### config.mk
export PLATFORM = ihp-sg13g2
export DESIGN_NAME = aes_spi_master
export DESIGN_NICKNAME = d
export VERILOG_FILES = /design/src/rtl/aes_spi_pkg.sv /design/src/rtl/spi_clk_div.sv /design/src/rtl/aes_spi_master.sv
export SDC_FILE = /design/constraint.sdc
export NUM_CORES = 1
export LEC_CHECK = 0
export BUFFER_PORTS_ARGS = -buffer_cell sg13g2_buf_4
export CAP_MARGIN = 20
export CORE_AREA = 20 20 367 284
export CTS_BUF_LIST = sg13g2_buf_8
export CTS_CLUSTER_SIZE = 7
export DETAILED_ROUTE_END_ITERATION = 8
export DIE_AREA = 0 0 387 304
export PLACE_DENSITY = 0.68
export SYNTH_ARGS = -nofsm -noshare
export SYNTH_HDL_FRONTEND = slang
export SYNTH_SLANG_ARGS = --single-unit
### constraint.sdc
create_clock -name clk -period 10.9 [get_ports clk]
set_clock_uncertainty 0.05 [all_clocks]
set_input_delay 1.09 -clock clk [delete_from_list [all_inputs] [get_ports clk]]
set_output_delay 1.09 -clock clk [all_outputs]
set_load 0.05 [all_outputs]
### src/rtl/aes_spi_pkg.sv
// aes_spi_pkg: frame constants and FSM states shared by the AES SPI master and slave
package aes_spi_pkg;
  localparam int PT_BITS = 128;
  localparam int CT_BITS = 128;
  typedef enum logic [2:0] {IDLE, SETUP, SHIFT_HI, SHIFT_LO, HOLD, DONE} spi_state_e;
  function automatic int key_bits(input int nk);
    return 32 * nk;
  endfunction
endpackage

### src/rtl/spi_clk_div.sv
// spi_clk_div: half-period counter ticking every CLK_DIV cycles, restarted by clr
module spi_clk_div #(
  parameter int CLK_DIV = 2
) (
  input  logic clk,
  input  logic rst,
  input  logic clr,
  output logic tick
);
  localparam int CW = $clog2(CLK_DIV + 1);
  logic [CW-1:0] cnt_q, cnt_d;
  assign tick = cnt_q == CW'(CLK_DIV - 1);
  always_comb cnt_d = (clr || tick) ? '0 : cnt_q + 1'b1;
  always_ff @(posedge clk or posedge rst)
    if (rst) cnt_q <= '0;
    else cnt_q <= cnt_d;
endmodule

### src/rtl/aes_spi_master.sv
// aes_spi_master: SPI mode-0 initiator sending plaintext+key and reading back ciphertext
module aes_spi_master
  import aes_spi_pkg::*;
#(
  parameter int Nk      = 4,
  parameter int CLK_DIV = 2
) (
  input  logic              clk,
  input  logic              rst,
  input  logic              start,
  input  logic [127:0]      data_in,
  input  logic [32*Nk-1:0]  key_in,
  output logic              busy,
  output logic              done,
  output logic [127:0]      data_out,
  output logic              sclk,
  output logic              cs_n,
  output logic              mosi,
  input  logic              miso
);
  localparam int TX_BITS = PT_BITS + key_bits(Nk);
  localparam int TOTAL   = TX_BITS + CT_BITS;
  localparam int KW      = $clog2(TOTAL + 1);
  spi_state_e state_q, state_d;
  logic [KW-1:0] k_q, k_d;
  logic [TX_BITS-1:0] tx_q, tx_d;
  logic [CT_BITS-1:0] rx_q, rx_d, data_out_q, data_out_d;
  logic mosi_q, mosi_d, sclk_q, sclk_d, cs_n_q, cs_n_d, busy_q, busy_d, done_q, done_d;
  logic tick;
  spi_clk_div #(.CLK_DIV(CLK_DIV)) u_div (
    .clk  (clk),
    .rst  (rst),
    .clr  (state_d != state_q),
    .tick (tick)
  );
  always_comb begin
    state_d    = state_q;
    k_d        = k_q;
    tx_d       = tx_q;
    rx_d       = rx_q;
    mosi_d     = mosi_q;
    busy_d     = done_q ? 1'b0 : busy_q;
    done_d     = state_q == DONE;
    data_out_d = state_q == DONE ? rx_q : data_out_q;
    case (state_q)
      IDLE: if (start && !busy_q) begin
        state_d = SETUP;
        tx_d    = {data_in, key_in};
        k_d     = '0;
        mosi_d  = data_in[127];
        busy_d  = 1'b1;
      end
      SETUP: if (tick) state_d = SHIFT_HI;
      // falling sclk edge: advance to the next bit; zeros shifted in become the readback mosi
      SHIFT_HI: if (tick) begin
        state_d = SHIFT_LO;
        tx_d    = tx_q << 1;
        mosi_d  = tx_q[TX_BITS-2];
        k_d     = k_q + 1'b1;
      end
      SHIFT_LO: if (tick) begin
        state_d = k_q < KW'(TOTAL) ? SHIFT_HI : HOLD;
        if (k_q < KW'(TOTAL) && k_q >= KW'(TX_BITS)) rx_d = {rx_q[CT_BITS-2:0], miso};
      end
      HOLD: if (tick) state_d = DONE;
      DONE: state_d = IDLE;
      default: state_d = IDLE;
    endcase
    sclk_d = state_d == SHIFT_HI;
    cs_n_d = state_d == IDLE || state_d == DONE;
  end
  always_ff @(posedge clk or posedge rst)
    if (rst) begin
      state_q    <= IDLE;
      k_q        <= '0;
      tx_q       <= '0;
      rx_q       <= '0;
      data_out_q <= '0;
      mosi_q     <= 1'b0;
      sclk_q     <= 1'b0;
      cs_n_q     <= 1'b1;
      busy_q     <= 1'b0;
      done_q     <= 1'b0;
    end else begin
      state_q    <= state_d;
      k_q        <= k_d;
      tx_q       <= tx_d;
      rx_q       <= rx_d;
      data_out_q <= data_out_d;
      mosi_q     <= mosi_d;
      sclk_q     <= sclk_d;
      cs_n_q     <= cs_n_d;
      busy_q     <= busy_d;
      done_q     <= done_d;
    end
  assign busy     = busy_q;
  assign done     = done_q;
  assign data_out = data_out_q;
  assign sclk     = sclk_q;
  assign cs_n     = cs_n_q;
  assign mosi     = mosi_q;
endmodule

==> qor.yml, run 1 <==
status: "finished with violations"
violations: "fanout limit"
wl_um: 80600
worst-path-buf-inv: 10
cts_resized: 0
vias_per_cell: 6.42
crit_path_max_fanout: 8
cts_buffers: 94
netlist_instances: 1700
holdPathEnd: "tx_q[48]"
fin_util: 0.533
hold_start: "tx_q[48]"
track_usage: 0.0882
hold_class: "reg -> reg"
finish.net_count: 2575
tap_cells: 0
setup_tns_ns: 0
start_kind: "primary input"
holdPathStages: 2
dieArea_um2: 118000
path_cells: "buf_4, nand2b_1, nor4_1, buf_1, buf_1, buf_1, buf_1, buf_1, buf_1, buf_1, buf_1, buf_1, a22oi_1, o21ai_1"
relSlewSlack: 0.722
r2r-start: "busy"
crit_family: "buffers and inverters"
port_buffers: 392
die_width_um: 387
syn_nets: 1960
syn_area_per_cell_um2: 23.8
start_util: 0.447
finalCritPeriodShare: 0.324
cts_tree: "done"
mostFrequentLayoutCells: "dfrbpq_1 (530), buf_4 (392), mux2_1 (359)"
crit_path_frequent_cell: "buf_1"
p_leak_uw: 3.02
antenna_cells: 0
ys_warn_count: 1
vdd_drop_max_mv: 1.66
drt-initial-drc-count: 901
antenna_found_initial: 0
globalRouteOverflowTotal: 0
ys_types: 27
avgRoutedWirePerCell_um: 34.7
grt_setup_unrepaired: "no"
layout_commonest_cell: "dfrbpq_1"
io_pins: 393
hold_buffers: 0
num_vias: 14900
worst_pin_slew_ns: 0.698
cap_violations: 0
crit_path_end_kind: "flip-flop"
clk_pin_slew_ns: 0.03
grt_pass1_vias: 16300
drv_slew: 0
final_hold_viol_count: 0
cp.arrival_ns: 3.71
syn_to_final_growth_pct: 19.3
cts_root_buf: "buf_8"
rr_worst_depth: 13
reg2reg_slack_ns: 7.93
cp.required_ns: 11.07
drc: 0
fp-row-count: 69
globalplace.congestion: 0.501
synth_top_area_share: 0.643
setup_viol: 0
rr_endpoint: "tx_q[61]"
hpwl_um: 64200
firstDrtPassIters: 4
clockBufferDepth: 3
fin_crit_ns: 3.54
synth_top_area_cell: "dfrbpq_1"
cts_setup_buffers: 0
fin_hold_ws_ns: 0.247
worst-setup-path-type: "in -> reg"
grt_pass1_wl_um: 122000
ys_top_cells_by_area: "dfrbpq_1 (64%), mux2_1 (16%), a22oi_1 (5.5%), o21ai_1 (4.7%), inv_1 (2.9%)"
synth_seq_cells: 530
drive_gt1_frac: 0.214
drv_fanout: 1
syn_area_um2: 40400
h-tree-depth: 4
powerDensity_nw_per_um2: 105
cpMaxStageDelayCell: "nor4_1"
fmax_ghz: 0.283
postRouteAntennaNets: 0
insertion_delay_ns: 0.36
critPathMaxStageDelay_ns: 0.55
fill_cells: 4564
ys_seq_area_frac: 0.643
grt_start_max_net_pins: 17
die_h_um: 304
core_region_area_um2: 90400
clock_sinks: 530
[metal layers]
metal   track usage  wire length (um)
Metal2        0.234             47100
Metal3        0.126             31400
Metal4      0.00326              2110
Metal5            0                 0
[registers in the layout, summed over array words and instances, names as in the netlist, 2 cells and up]
name and count:
state_q 3, tx_q 255, rx_q 128, u_div.cnt_q 2, data_out 128, k_q 9
[report_power, final]
group	switching [uW]	internal (uW)
Combinational	312	317
Sequential	134	3160
Clock	493	655
Total	939	4130
[per-stage QoR]
stage	cells	area, um2	worst slack (ns)	total power (uW)
global placement	2219	45900	7.10	3920
CTS	2320	48200	7.38	5090
global route	2320	48200	7.08	5260
floorplan	1700	40400	0.654	3880
finish	2320	48200	7.36	5080
detailed placement	2219	45900	6.97	3950
[cells in the mapped netlist, drive strengths merged]
| cell type | instances |
|---|---|
| dfrbpq | 530 |
| nor4 | 5 |
| nand2 | 6 |
| inv | 217 |
| nand3 | 7 |
| xnor2 | 3 |
| a22oi | 206 |
| nand4 | 3 |
| nor3 | 5 |
| and2 | 4 |
| nor2b | 2 |
| or2 | 1 |
| buf | 117 |
| or4 | 1 |
| o21ai | 211 |
| mux2 | 359 |
| nor2 | 9 |
| a21oi | 5 |
| nand3b | 4 |
| nand2b | 5 |
[worst reg2reg max path, stage delays in order (launching register included)]
cell and delay (ns):
dfrbpq_1 0.21, nand2b_1 0.11, nor4_1 0.55, buf_1 0.27
buf_1 0.22, buf_1 0.17, buf_1 0.15, buf_1 0.21
buf_1 0.20, buf_1 0.16, buf_1 0.19, buf_1 0.20
a22oi_1 0.12, o21ai_1 0.06
[worst max path at each step]
stage | start | endpoint | cells past startpoint
finish | start | tx_q[61] | 14
global route | start | tx_q[101] | 14
CTS | start | tx_q[61] | 14
detailed placement | start | tx_q[61] | 14
global placement | start | tx_q[104] | 14
floorplan | rst | busy | 1
[cells by family after synthesis]
family                    Yosys count  synth area share
AOI/OAI and AO/OA                 422             0.104
and+or+nand+nor                    52            0.0127
xor gates and xnor gates            3           0.00108
DFF                               530             0.643
muxes                             359             0.161
buffers and inverters             334            0.0780
[cell type report]
type                            instances  area (um2)  area share
Sequential cell                       530       26000       0.539
Multi-Input combinational cell        836       11300       0.234
Timing Repair Buffer                  636        7460       0.155
Clock buffer                           97        2290      0.0475
Inverter                              217        1180      0.0245
Clock inverter                          4        30.8    0.000640
No activity file was read; power rests on OpenSTA's default activity.
==> run 2, diff against run 1 <==
- PLACE_DENSITY: 0.68 -> 0.66
- clock period: 10.9 -> 3.7 ns (I/O delays scaled with it)
==> qor.yml, run 2 (synthesis gave the netlist of run 1 again) <==
port_buffers: 392  # unchanged
start_kind: "flip-flop"
p_int_uw: 12200  # +190%
powerDensity_nw_per_um2: 310  # +190%
die_width_um: 387  # unchanged
fmax_ghz: 0.429
clockPowerShare: 0.226  # about the same
p_leak_uw: 3.01  # -0.29%
crit_path_end_kind: "flip-flop"
io_pins: 393  # unchanged
vias_per_cell: 6.46  # +0.63%
globalRouteOverflowTotal: 0  # unchanged
core_region_area_um2: 90400  # unchanged
grt_pass1_vias: 16200  # -0.32%
drt-initial-drc-count: 687  # -24%
dieArea_um2: 118000  # unchanged
clk_pin_slew_ns: 0.03  # about the same
mostFrequentLayoutCells: "dfrbpq_1 (530), buf_4 (392), mux2_1 (359)"
pwr-share-seq: 0.650  # about the same
finish.net_count: 2575  # unchanged
tap_cells: 0  # unchanged
h-tree-depth: 4  # unchanged
clockBufferDepth: 3  # unchanged
finalCritPeriodShare: 0.631
fin_crit_ns: 2.33
start_util: 0.447  # unchanged
vdd_drop_max_mv: 3.80  # +130%
violations: "fanout limit"
insertion_delay_ns: 0.36  # about the same
finalInstanceArea_um2: 48200  # about the same
combPwrFrac: 0.124  # about the same
status: "finished with violations"
hold_class: "in -> reg"
setup_viol: 0  # unchanged
cp.arrival_ns: 2.50  # -1.21 ns
grt_start_max_net_pins: 17  # unchanged
track_usage: 0.0878  # -0.000358
worst-setup-path-type: "reg -> reg"
fill_cells: 4616  # +1.1%
cts_buffers: 93  # -1.1%
p_sw_uw: 2760  # +190%
relSlewSlack: 0.779  # +0.0578
avgRoutedWirePerCell_um: 34.9  # +0.63%
largest_reg_flops: 255  # unchanged
cts_resized: 0  # unchanged
globalplace.congestion: 0.496  # -1.0%
cap_violations: 0  # unchanged
cp.required_ns: 3.86  # -7.21 ns
drc: 0  # unchanged
syn_to_final_growth_pct: 19.3  # about the same
largest_register: "tx_q"
firstDrtPassIters: 4  # unchanged
grt_pass1_wl_um: 122000  # -0.55%
layout_commonest_cell: "dfrbpq_1"
fp-row-count: 69  # unchanged
grt_setup_unrepaired: "no"
hpwl_um: 64000  # -0.24%
drv_slew: 0  # unchanged
drv_fanout: 1  # unchanged
metal3_length_um: 33200  # +5.7%
clock_sinks: 530  # unchanged
cts_tree: "done"
sw_frac_of_total: 0.185  # -0.000364
drive_gt1_frac: 0.215  # +0.00105
setup_tns_ns: 0  # unchanged
cts_root_buf: "buf_8"
die_h_um: 304  # unchanged
worst_pin_slew_ns: 0.553  # -0.145 ns
antenna_cells: 0  # unchanged
cts_setup_buffers: 0  # unchanged
place_area_um2: 45900  # about the same
wl_metal2_um: 46700  # -0.84%
crit_path_max_fanout: 8  # unchanged
antenna_found_initial: 0  # unchanged
hold_buffers: 0  # unchanged
num_vias: 15000  # +0.54%
wl_um: 81000  # +0.54%
postRouteAntennaNets: 0  # unchanged
final_hold_viol_count: 0  # unchanged
metal4WireLength_um: 1140  # -46%
run 2: layer usage:
layer,up-vias,global-route usage,part of all wire
Metal2,7155,0.228,0.58
Metal4,0,0,0.014
Metal3,179,0.132,0.41
Metal1,7636,-,-
Metal5,-,0,0
run 2: final cells by class:
type	count	area (um2)	share of cell area
sequential	530	26000	0.539
multi-input combinational	836	11300	0.234
timing repair buffer	637	7470	0.155
clock buffer	97	2290	0.0475
inverter	217	1190	0.0246
clock inverter	1	7.26	0.000151
run 2: worst paths after layout:
kind | from | to | slack (ns) | cells after the start
hold / removal | key_in[0] | tx_q[0] | 0.13 | 3
setup / recovery | state_q[1] | tx_q[69] | 1.37 | 10
hold reg to reg | tx_q[134] | tx_q[134] | 0.25 | 2
min in group asynchronous | rst | k_q[5] | 0.37 | 3
setup reg to reg | state_q[1] | tx_q[69] | 1.37 | 10
max in group asynchronous | rst | rx_q[94] | 2.29 | 7
run 2: stage by stage:
stage / hold WS, ns / std cells / total power [uW] / setup slack (ns) / util
after detailed placement: 0.242 / 2220 / 11600 / 1.13 / 0.508
after global routing: 0.0852 / 2318 / 15500 / 1.14 / 0.533
after floorplan: 0.221 / 1700 / 11200 / 0.801 / -
after CTS: 0.0970 / 2318 / 15000 / 1.34 / 0.533
final: 0.134 / 2318 / 14900 / 1.37 / 0.533
after global placement: 0.238 / 2220 / 11600 / 1.25 / 0.508
run 2: critical path, cell delays in order, from the launching register on:
cell,delay [ns]
dfrbpq_1,0.23
nor4_1,0.32
buf_1,0.25
buf_1,0.21
buf_1,0.20
buf_1,0.19
buf_1,0.19
buf_1,0.19
buf_1,0.19
a22oi_1,0.11
o21ai_1,0.06
run 2: power by group through the flow:
stage / registers (uW) / clock network [uW] / logic [uW]
after floorplan: 9700 / 0 / 1540
after global placement: 9770 / 0 / 1790
after detailed placement: 9790 / 0 / 1850
after CTS: 9720 / 3420 / 1860
after global routing: 9790 / 3630 / 2060
final: 9710 / 3370 / 1850
